===== src/rtl/button_conditioner.sv =====
// Multi-channel button front end: two-flop synchroniser, per-channel debounce FSM,
// single-cycle press pulse, debounced level, and any/multi press flags.
module button_conditioner #(
  parameter int N_BUTTONS       = 4,
  parameter int DEBOUNCE_CYCLES = 16
) (
  input  logic                 clk,
  input  logic                 rst,
  input  logic [N_BUTTONS-1:0] btn_in,
  output logic [N_BUTTONS-1:0] press_pulse,
  output logic [N_BUTTONS-1:0] btn_level,
  output logic                 any_press,
  output logic                 multi_press
);

  localparam int CNT_W = $clog2(DEBOUNCE_CYCLES) + 1;
  localparam logic [CNT_W-1:0] CNT_MAX = CNT_W'(DEBOUNCE_CYCLES - 1);

  typedef enum logic [1:0] {
    RELEASED    = 2'b00,
    PRESS_CHK   = 2'b01,
    PRESSED     = 2'b10,
    RELEASE_CHK = 2'b11
  } state_t;

  function automatic logic more_than_one(input logic [N_BUTTONS-1:0] v);
    int n;
    n = 0;
    for (int i = 0; i < N_BUTTONS; i++) begin
      n = n + int'(v[i]);
    end
    return (n > 1);
  endfunction

  logic [N_BUTTONS-1:0] s1_p1;
  logic [N_BUTTONS-1:0] s2_p2;

  // Stage p1/p2: metastability synchroniser; only s2_p2 feeds the FSMs
  always_ff @(posedge clk or posedge rst) begin
    if (rst) begin
      s1_p1 <= '0;
      s2_p2 <= '0;
    end else begin
      s1_p1 <= btn_in;
      s2_p2 <= s1_p1;
    end
  end

  // Stage p3: per-channel debounce FSM with registered pulse and level
  for (genvar g = 0; g < N_BUTTONS; g++) begin : g_chan
    state_t           state_q, state_d;
    logic [CNT_W-1:0] cnt_q, cnt_d;
    logic             pulse_d, level_d;
    logic             pulse_p3, level_p3;

    always_ff @(posedge clk or posedge rst) begin
      if (rst) begin
        state_q  <= RELEASED;
        cnt_q    <= '0;
        pulse_p3 <= 1'b0;
        level_p3 <= 1'b0;
      end else begin
        state_q  <= state_d;
        cnt_q    <= cnt_d;
        pulse_p3 <= pulse_d;
        level_p3 <= level_d;
      end
    end

    always_comb begin
      state_d = state_q;
      cnt_d   = cnt_q;
      pulse_d = 1'b0;
      case (state_q)
        RELEASED: begin
          if (s2_p2[g]) begin
            state_d = PRESS_CHK;
            cnt_d   = '0;
          end
        end
        PRESS_CHK: begin
          if (!s2_p2[g]) begin
            state_d = RELEASED;
            cnt_d   = '0;
          end else if (cnt_q == CNT_MAX) begin
            state_d = PRESSED;
            cnt_d   = '0;
            pulse_d = 1'b1;
          end else begin
            cnt_d = cnt_q + 1'b1;
          end
        end
        PRESSED: begin
          if (!s2_p2[g]) begin
            state_d = RELEASE_CHK;
            cnt_d   = '0;
          end
        end
        RELEASE_CHK: begin
          if (s2_p2[g]) begin
            state_d = PRESSED;
            cnt_d   = '0;
          end else if (cnt_q == CNT_MAX) begin
            state_d = RELEASED;
            cnt_d   = '0;
          end else begin
            cnt_d = cnt_q + 1'b1;
          end
        end
        default: begin
          state_d = RELEASED;
          cnt_d   = '0;
        end
      endcase
      // Level is registered from the next state so it moves on the same edge as the pulse
      level_d = (state_d == PRESSED) || (state_d == RELEASE_CHK);
    end

    assign press_pulse[g] = pulse_p3;
    assign btn_level[g]   = level_p3;
  end

  assign any_press   = |press_pulse;
  assign multi_press = more_than_one(press_pulse);

endmodule


===== config.mk =====
export PLATFORM = asap7
export DESIGN_NAME = button_conditioner
export DESIGN_NICKNAME = d
export VERILOG_FILES = /design/src/rtl/button_conditioner.sv
export SDC_FILE = /design/constraint.sdc
export NUM_CORES = 1
export LEC_CHECK = 0
export BUFFER_PORTS_ARGS = -buffer_cell BUFx2_ASAP7_75t_R
export CAP_MARGIN = 10
export CORE_MARGIN = 2
export CORE_UTILIZATION = 40
export CORNER = TC
export DETAILED_ROUTE_END_ITERATION = 10
export SETUP_SLACK_MARGIN = 15.0
export SLEW_MARGIN = 20
export SYNTH_ARGS = -nofsm -noshare
export SYNTH_HDL_FRONTEND = slang
export SYNTH_SLANG_ARGS = --single-unit

===== constraint.sdc =====
# times in ps, capacitances in fF
create_clock -name clk -period 460 [get_ports clk]
set_input_delay 92 -clock clk [delete_from_list [all_inputs] [get_ports clk]]
set_output_delay 92 -clock clk [all_outputs]
set_load 2 [all_outputs]

==> run summary, run 1 <==
top post-synthesis cells by area -> DFFASRHQNx1 55%, INVx1 6.5%, AND3x1 4.4%, XNOR2x2 3.5%, AO21x1 3.2%
PwrDens -> 4470 nW/um^2
total CTS buffers -> 5
M3 WL -> 195 um
most frequent cells in the layout -> 41 x INVx1, 40 x DFFASRHQNx1, 40 x TIEHIx1
Lkg Pwr -> 20.4 nW
H-Tree Level Count -> 2
antenna diode count -> 0
num rows -> 30
PostCTS Resize Cnt -> 0
DRC -> 0
fillcell total -> 357
GPL Wtd Cong -> 0.549
worst-margin pin slew -> 121 ps
Mapped Cells -> 187
maxcap violations -> 0
vias in the first global route -> 1,582
DR vias -> 1,673
Peak Freq -> 3.46 GHz
#FFs+latches synth -> 40
Worst path max stage delay -> 74 ps
Req. time, crit path -> 368 ps
I/O Buffers -> 15
Worst-path clk slew -> 37 ps
critical path cell sequence -> MAJx2, AOI21x1, BUFx2
first-pass GRT wire length -> 689 um
Die H -> 12.3 um
hold crit path type -> in -> reg
setup total negative slack -> 0 ps
setup bufs post-CTS -> 0
yosys synthesis warning count -> 1
final instance count without filler cells -> 302
initial core utilization -> 41.6%
core area -> 66.5 um^2
die area -> 152 um^2
Final Cycle Share -> 62.8%
commonest non-fill, non-tap cell in the layout -> INVx1
worst clock skew -> 5.10 ps
Max-slew headroom -> 62.2%
Multi-input gate area -> 10.1 um^2
Routed wire per std cell -> 1.34 um
Pwr Total -> 0.145 mW
TritonCTS clock tree -> built
Hold Vio Cnt, Final -> 0
CTS sink cnt -> 40
top cell type by total area after synthesis -> DFFASRHQNx1
final setup vio count -> 0
GRT Resource Usage Total -> 3.45%
final wirelength -> 405 um
Crit Path Class -> reg -> out
synth unique cells -> 22
hpwl dp -> 312 um
Startpoint Class -> register
Die W -> 12.3 um
flip-flop and latch area -> 15.2 um^2
M4 WL -> 33 um
CP endpoint kind -> output pin
worst vdd ir -> 0.00137 V
post-route ant nets -> 0
status -> completed
largest net degree at the start of global routing -> 41
Max clock buf depth -> 2
Root Driver -> BUFx2
crit path time final -> 289 ps
sequential area share after synthesis -> 54.9%
grt ovf -> 0
Worst Path Max Fanout -> 3
Final Max Tran Viols -> 0
IO Count -> 16
wire length on M2 -> 165 um
critical path data arrival time -> 197 ps
RSZ-0062 raised after global routing -> no
Syn Std Cell Area -> 27.6 um^2
area grow syn2layout -> 17.2%
Worst path slowest cell -> DFFASRHQNx1
Via density -> 5.54
mean post-synth cell area -> 0.148 um^2
Placed Cells -> 294
DR pass1 iterations -> 3
share of post-route cells with drive strength above 1 -> 21.9%
cts hold-fix bufs -> 0
Final nets -> 247
Starting DRT DRC Count -> 47
Clk Latency, worst-skew pair -> 53 ps
Synth top area share -> 54.9%
==> sequential cells by signal (all words and copies together) (netlist names) <==
signal           cells
g_chan.cnt_q        20
g_chan.level_p3      4
s1_p1                4
g_chan.state_q       4
s2_p2                4
g_chan.pulse_p3      4
==> synth_stat cells <==
cell	instances
OR4x1	8
AND3x2	3
NOR3x1	3
NOR2x1	7
OA21x2	7
AO22x1	1
OR3x1	6
NAND2x1	4
MAJx2	1
XNOR2x2	6
XOR2x2	3
INVx1	41
AO21x1	10
TIEHIx1	1
BUFx2	8
DFFASRHQNx1	40
AND5x1	1
AND4x1	6
AOI21x1	1
AND2x2	9
AND3x1	14
AO32x1	7
==> power by group <==
part           switching (mW)  internal (mW)  leakage, nW
clock                  0.0325         0.0232        0.793
sequential            0.00405         0.0688         6.20
combinational          0.0100        0.00638         13.4
==> worst max-delay path: cells and delay by family (launching register included) <==
kind                     cells  cell delay [ps]
buffers and inverters        1               23
AO/OA/AOI/OAI                1               11
adder cells (fa/ha/maj)      1               37
flip-flops                   1               74
==> final timing paths <==
check	end	startpoint	depth (start not counted)	slack (ps)
max	multi_press	g_chan[3].pulse_p3	3	171
min	s1_p1[1]	btn_in[1]	1	32
max reg2reg	g_chan[0].pulse_p3	g_chan[0].cnt_q[0]	3	251
min reg2reg	s2_p2[3]	s1_p1[3]	1	45
max in group asynchronous	s2_p2[3]	rst	3	353
min in group asynchronous	g_chan[1].cnt_q[4]	rst	3	69
==> cell families after synthesis <==
| logic type | count (synthesis) | share of synthesized area [%] |
|---|---|---|
| DFF | 40 | 54.9 |
| and+or+nand+nor | 61 | 21.1 |
| buffers and inverters | 49 | 8.60 |
| xor gates and xnor gates | 9 | 5.22 |
| other | 1 | 0.158 |
| adders and majority gates | 1 | 0.475 |
| AOI/OAI and AO/OA | 26 | 9.60 |
==> area by class of cell <==
cell class	instances	area share (%)
clock buffers	7	1.98
clock inverters	1	0.225
inverters	41	5.53
multi-input cells	97	31.0
flip-flops and latches	40	46.8
well taps	60	5.40
tie cells	40	5.40
repair buffers	16	3.64
==> layer usage <==
layer | vias to the layer above | part of all wire, % | global-route usage [%]
M6 | 0 | 0 | 0
M5 | 0 | 3.0 | 1.11
M3 | 53 | 48 | 6.92
M4 | 10 | 8.1 | 1.71
M1 | 677 | - | -
M7 | - | 0 | 0
M2 | 933 | 41 | 7.11
==> through the flow <==
step / util, % / hold WS [ps] / area [um^2] / worst slack, ps
after CTS: 48.8 / 29.8 / 32.4 / 167
after global placement: 47.7 / 46.8 / 31.7 / 234
after detailed placement: 47.7 / 47.3 / 31.7 / 234
final: 48.8 / 32.0 / 32.4 / 171
after global routing: 48.8 / 26.4 / 32.4 / 158
after floorplan: - / 46.6 / 29.3 / 253
No activity file was read; power rests on OpenSTA's default activity.
==> run 2: changes to the inputs <==
clock period = 270 ps   (was 460 ps; I/O delays follow)
==> run 2 against run 1 <==
Setup slack got worse by 150 ps. Sequential cell count did not move. Critical endpoint unchanged. Global-route usage grew 0.055 points.
==> run summary, run 2 (synthesis gave the netlist of run 1 again) <==
die area -> 152 um^2 (unchanged)
CP endpoint kind -> output pin
Reg2Reg Setup Slack -> 68 ps (-183 ps)
DRC -> 0 (unchanged)
Peak Freq -> 3.98 GHz
Starting DRT DRC Count -> 51 (+8.5%)
Most flops, register -> g_chan.cnt_q
Worst setup endpoint -> multi_press
H-Tree Level Count -> 2 (unchanged)
CTS sink cnt -> 40 (unchanged)
core area -> 66.5 um^2 (unchanged)
Crit path depth -> 3 (unchanged)
worst vdd ir -> 0.00202 V (+47%)
Final nets -> 251 (+1.6%)
initial core utilization -> 41.6% (unchanged)
critical path cell sequence -> MAJx2, AOI21x1, BUFx3
antenna diode count -> 0 (unchanged)
commonest non-fill, non-tap cell in the layout -> INVx1
Die H -> 12.3 um (unchanged)
GRT Resource Usage Total -> 3.50% (+0.055 points)
crit path time final -> 251 ps
largest net degree at the start of global routing -> 41 (unchanged)
Startpoint Class -> register
CP delay by family, top -> flip-flops
area grow syn2layout -> 18.4%
WP buf/inv -> 1 (unchanged)
GPL Wtd Cong -> 0.547 (-0.33%)
maxcap violations -> 0 (unchanged)
reg2reg start -> g_chan[1].cnt_q[0]
Worst-path clk slew -> 38 ps (about the same)
most frequent cells in the layout -> 41 x INVx1, 40 x DFFASRHQNx1, 40 x TIEHIx1
Lkg Pwr -> 20.8 nW (+2.0%)
Req. time, crit path -> 216 ps (-152 ps)
TritonCTS clock tree -> built
I/O Buffers -> 15 (unchanged)
setup total negative slack -> 0 ps (unchanged)
share of post-route cells with drive strength above 1 -> 23.2% (+1.3 points)
Final Max Tran Viols -> 0 (unchanged)
R2R depth -> 3 (unchanged)
RR Endpoint -> g_chan[1].pulse_p3
Worst Path Max Fanout -> 3 (unchanged)
Worst path slowest cell -> DFFASRHQNx1
Max clock buf depth -> 2 (unchanged)
Root Driver -> BUFx2
critical path data arrival time -> 197 ps (about the same)
Hold Vio Cnt, Final -> 0 (unchanged)
Final Cycle Share -> 93.1%
final setup vio count -> 0 (unchanged)
worst-margin pin slew -> 113 ps (-7.64 ps)
Crit Path Class -> reg -> out
Max-slew headroom -> 64.6% (+2.4 points)
hold crit path type -> in -> reg
first-pass GRT wire length -> 703 um (+2.0%)
Die W -> 12.3 um (unchanged)
Via density -> 5.65 (+2.1%)
total CTS buffers -> 5 (unchanged)
num rows -> 30 (unchanged)
DR vias -> 1,730 (+3.4%)
max FFs per register -> 20 (unchanged)
Worst path max stage delay -> 74 ps (about the same)
final wirelength -> 411 um (+1.5%)
status -> completed
grt ovf -> 0 (unchanged)
Clk Latency, worst-skew pair -> 54 ps (+2 ps)
worst clock skew -> 5.96 ps (+0.859 ps)
Worst Setup SP -> g_chan[3].pulse_p3
final instance count without filler cells -> 306 (+1.3%)
Routed wire per std cell -> 1.34 um (+0.15%)
DR pass1 iterations -> 3 (unchanged)
PwrDens -> 7610 nW/um^2 (+70%)
vias in the first global route -> 1,618 (+2.3%)
IO Count -> 16 (unchanged)
Placed Cells -> 294 (unchanged)
post-route ant nets -> 0 (unchanged)
hpwl dp -> 306 um (-1.9%)
RSZ-0062 raised after global routing -> yes
-- run 2: where the power goes --
group	switching [mW]	leakage (nW)	internal [mW]
combinational	0.0174	13.8	0.0116
clock	0.0568	0.793	0.0395
sequential	0.00669	6.20	0.117
-- run 2: how the worst min path moves through the flow --
stage | from | to | slack, ps | cells past startpoint
after floorplan | btn_in[0] | s1_p1[0] | 44 | 0
after global placement | s1_p1[1] | s2_p2[1] | 47 | 1
after detailed placement | s1_p1[1] | s2_p2[1] | 47 | 1
after CTS | btn_in[1] | s1_p1[1] | 7 | 2
after global routing | btn_in[1] | s1_p1[1] | 5 | 2
final | btn_in[1] | s1_p1[1] | 10 | 2
-- run 2: what timing repair did --
item                                    in CTS  in global routing
hold endpoints to repair                     4                  0
resized for setup                            1                  1
cloned                                       0                  0
endpoints found under the setup margin       1                  2
setup buffers                                0                  0
hold buffers                                 4                  0
-- run 2: area by class of cell --
class | count | area [um^2]
Multi-Input combinational cell | 97 | 10.1
Clock buffer | 7 | 0.642
Clock inverter | 1 | 0.0729
Sequential cell | 40 | 15.2
Tie cell | 40 | 1.75
Fill cell | 385 | 33.8
Tap cell | 60 | 1.75
Timing Repair Buffer | 20 | 1.50
Inverter | 41 | 1.79
-- run 2: routing by layer --
metal,track usage (%),vias up,routed length (um)
M1,-,685,-
M2,7.54,974,171
M3,6.76,60,191
M4,1.71,11,35
M5,1.16,0,12
M6,0,0,0
M7,0,-,0
-- run 2: stage by stage --
| step | worst slack, ps | hold slack, ps | power [mW] | util (%) | area [um^2] |
|---|---|---|---|---|---|
| after floorplan | 79.1 | 43.6 | 0.151 | - | 29.3 |
| after global placement | 74.8 | 46.7 | 0.156 | 47.7 | 31.7 |
| after detailed placement | 71.6 | 47.3 | 0.156 | 47.7 | 31.7 |
| after CTS | 14.8 | 6.82 | 0.252 | 49.2 | 32.7 |
| after global routing | 8.93 | 4.84 | 0.260 | 49.2 | 32.7 |
| final | 18.7 | 9.78 | 0.249 | 49.2 | 32.7 |
==> run 3: changes to the inputs <==
PLACE_DENSITY_LB_ADDON = 0.05   (was default)
==> run 3 against run 2 <==
Count of clock-buffer cells in the layout increased by 1. Utilization grew 0.37 points. Setup slack lost 2.4 ps. Cell area grew 0.76%. Non-clock buffer count unchanged. Sequential cell count did not move. Combinational power is essentially flat. Hold slack improved by 1.6 ps. Fmax fell by 0.96%. Sequential share of layout area shrank 0.35 points.
==> run summary, run 3 (synthesis gave the netlist of run 1 again) <==
Starting DRT DRC Count -> 75 (+47%)
Die H -> 12.3 um (unchanged)
Final Cycle Share -> 94.0% (+0.90 points)
initial core utilization -> 41.6% (unchanged)
RSZ-0062 raised after global routing -> yes
Die W -> 12.3 um (unchanged)
Max clock buf depth -> 2 (unchanged)
Startpoint Class -> register
TritonCTS clock tree -> built
Root Driver -> BUFx2
share of post-route cells with drive strength above 1 -> 23.6% (+0.41 points)
first-pass GRT wire length -> 689 um (-2.0%)
grt ovf -> 0 (unchanged)
Multi-input gate area -> 10.1 um^2 (+0.15%)
uppermost layer routed -> M5
Routed wire per std cell -> 1.33 um (-0.73%)
critical path data arrival time -> 200 ps (+2 ps)
PwrDens -> 8200 nW/um^2 (+7.7%)
core area -> 66.5 um^2 (unchanged)
post-layout instance area -> 33.0 um^2 (+0.76%)
setup total negative slack -> 0 ps (unchanged)
hpwl dp -> 307 um (+0.42%)
Final Max Tran Viols -> 0 (unchanged)
DRC -> 0 (unchanged)
Worst-path clk slew -> 37 ps (-2 ps)
crit path time final -> 254 ps (+2.43 ps)
most frequent cells in the layout -> 41 x INVx1, 40 x DFFASRHQNx1, 40 x TIEHIx1
Hold Vio Cnt, Final -> 0 (unchanged)
I/O Buffers -> 15 (unchanged)
H-Tree Level Count -> 2 (unchanged)
wire length on M2 -> 168 um (-1.8%)
commonest non-fill, non-tap cell in the layout -> INVx1
num rows -> 30 (unchanged)
status -> completed
Lkg Pwr -> 21.3 nW (+2.2%)
total CTS buffers -> 5 (unchanged)
die area -> 152 um^2 (unchanged)
Final nets -> 251 (unchanged)
worst vdd ir -> 0.00297 V (+47%)
Crit Path Class -> reg -> out
M3 WL -> 195 um (+2.1%)
GPL Wtd Cong -> 0.565 (+3.1%)
worst-margin pin slew -> 117 ps (+3.44 ps)
Most flops, register -> g_chan.cnt_q
final setup vio count -> 0 (unchanged)
Max-slew headroom -> 63.5% (-1.1 points)
Hold Slack -> 11.4 ps (+1.63 ps)
DR vias -> 1,716 (-0.81%)
GRT Resource Usage Total -> 3.47% (-0.033 points)
Pwr Total -> 0.270 mW (+8.5%)
worst clock skew -> 5.35 ps (-0.612 ps)
post-route ant nets -> 0 (unchanged)
Req. time, crit path -> 216 ps (about the same)
Via density -> 5.61 (-0.81%)
Clk Latency, worst-skew pair -> 53 ps (about the same)
IO Count -> 16 (unchanged)
Peak Freq -> 3.94 GHz (-0.96%)
post-layout util -> 49.6% (+0.37 points)
Worst Path Max Fanout -> 3 (unchanged)
fillcell total -> 365 (-5.2%)
vias in the first global route -> 1,563 (-3.4%)
hold crit path type -> in -> reg
max FFs per register -> 20 (unchanged)
DR pass1 iterations -> 3 (unchanged)
M4 WL -> 37 um (+5.7%)
final wirelength -> 408 um (-0.73%)
area grow syn2layout -> 19.3%
antenna diode count -> 0 (unchanged)
flip-flop and latch area -> 15.2 um^2 (unchanged)
maxcap violations -> 0 (unchanged)
placed instance area -> 31.7 um^2 (unchanged)
CP endpoint kind -> output pin
CTS sink cnt -> 40 (unchanged)
largest net degree at the start of global routing -> 41 (unchanged)
## run 3: changes by cell type in the layout (fill, tap and decap cells not counted)
cell / change
BUFx2: -1
BUFx10: +1
BUFx8: +1
AND3x1: -1
AND3x2: +1
INVx3: -1
## run 3: final timing paths
check	end	cells past startpoint	slack, ps	from
setup / recovery	multi_press	3	16	g_chan[3].pulse_p3
hold / removal	s1_p1[1]	2	11	btn_in[1]
setup reg to reg	g_chan[3].pulse_p3	3	65	g_chan[3].cnt_q[0]
hold reg to reg	s2_p2[0]	1	39	s1_p1[0]
max in group asynchronous	s1_p1[0]	3	201	rst
min in group asynchronous	g_chan[2].cnt_q[2]	3	33	rst
## run 3: routing by layer
layer  vias up  track usage (%)
M5           0            0.944
M4          10             1.81
M3          63             6.68
M2         958             7.55
M6           0                0
M7           -                0
M1         685                -
## run 3: timing repair
item                       CTS  global route
pin swaps                    1             2
setup endpoints to repair    2             2
gates resized for setup      1             2
gates cloned                 0             0
setup buffers                0             0
hold buffers                 4             0
hold endpoints to repair     4             0
## run 3: stage by stage
stage | setup slack (ps) | std cells
after floorplan | 79.1 | 226
after global placement | 71.2 | 294
after detailed placement | 71.6 | 294
after CTS | 12.2 | 306
after global routing | 6.01 | 306
final | 16.3 | 306
## run 3: layout make-up
type	instances	share of cell area (%)
flip-flops and latches	40	46.0
multi-input cells	97	30.5
inverters	41	5.44
well taps	60	5.31
tie cells	40	5.31
repair buffers	20	4.55
clock buffers	8	2.87
## run 3: power by group
| group | switching, mW | internal [mW] | total [mW] |
|---|---|---|---|
| clock network | 0.0553 | 0.0621 | 0.117 |
| registers | 0.00683 | 0.117 | 0.124 |
| logic | 0.0172 | 0.0116 | 0.0288 |
| total | 0.0794 | 0.191 | 0.270 |
## run 3: worst max-delay path, stage by stage, from the launching register on
cell         delay, ps
DFFASRHQNx1         76
MAJx2               38
AOI21x1             12
BUFx3               21
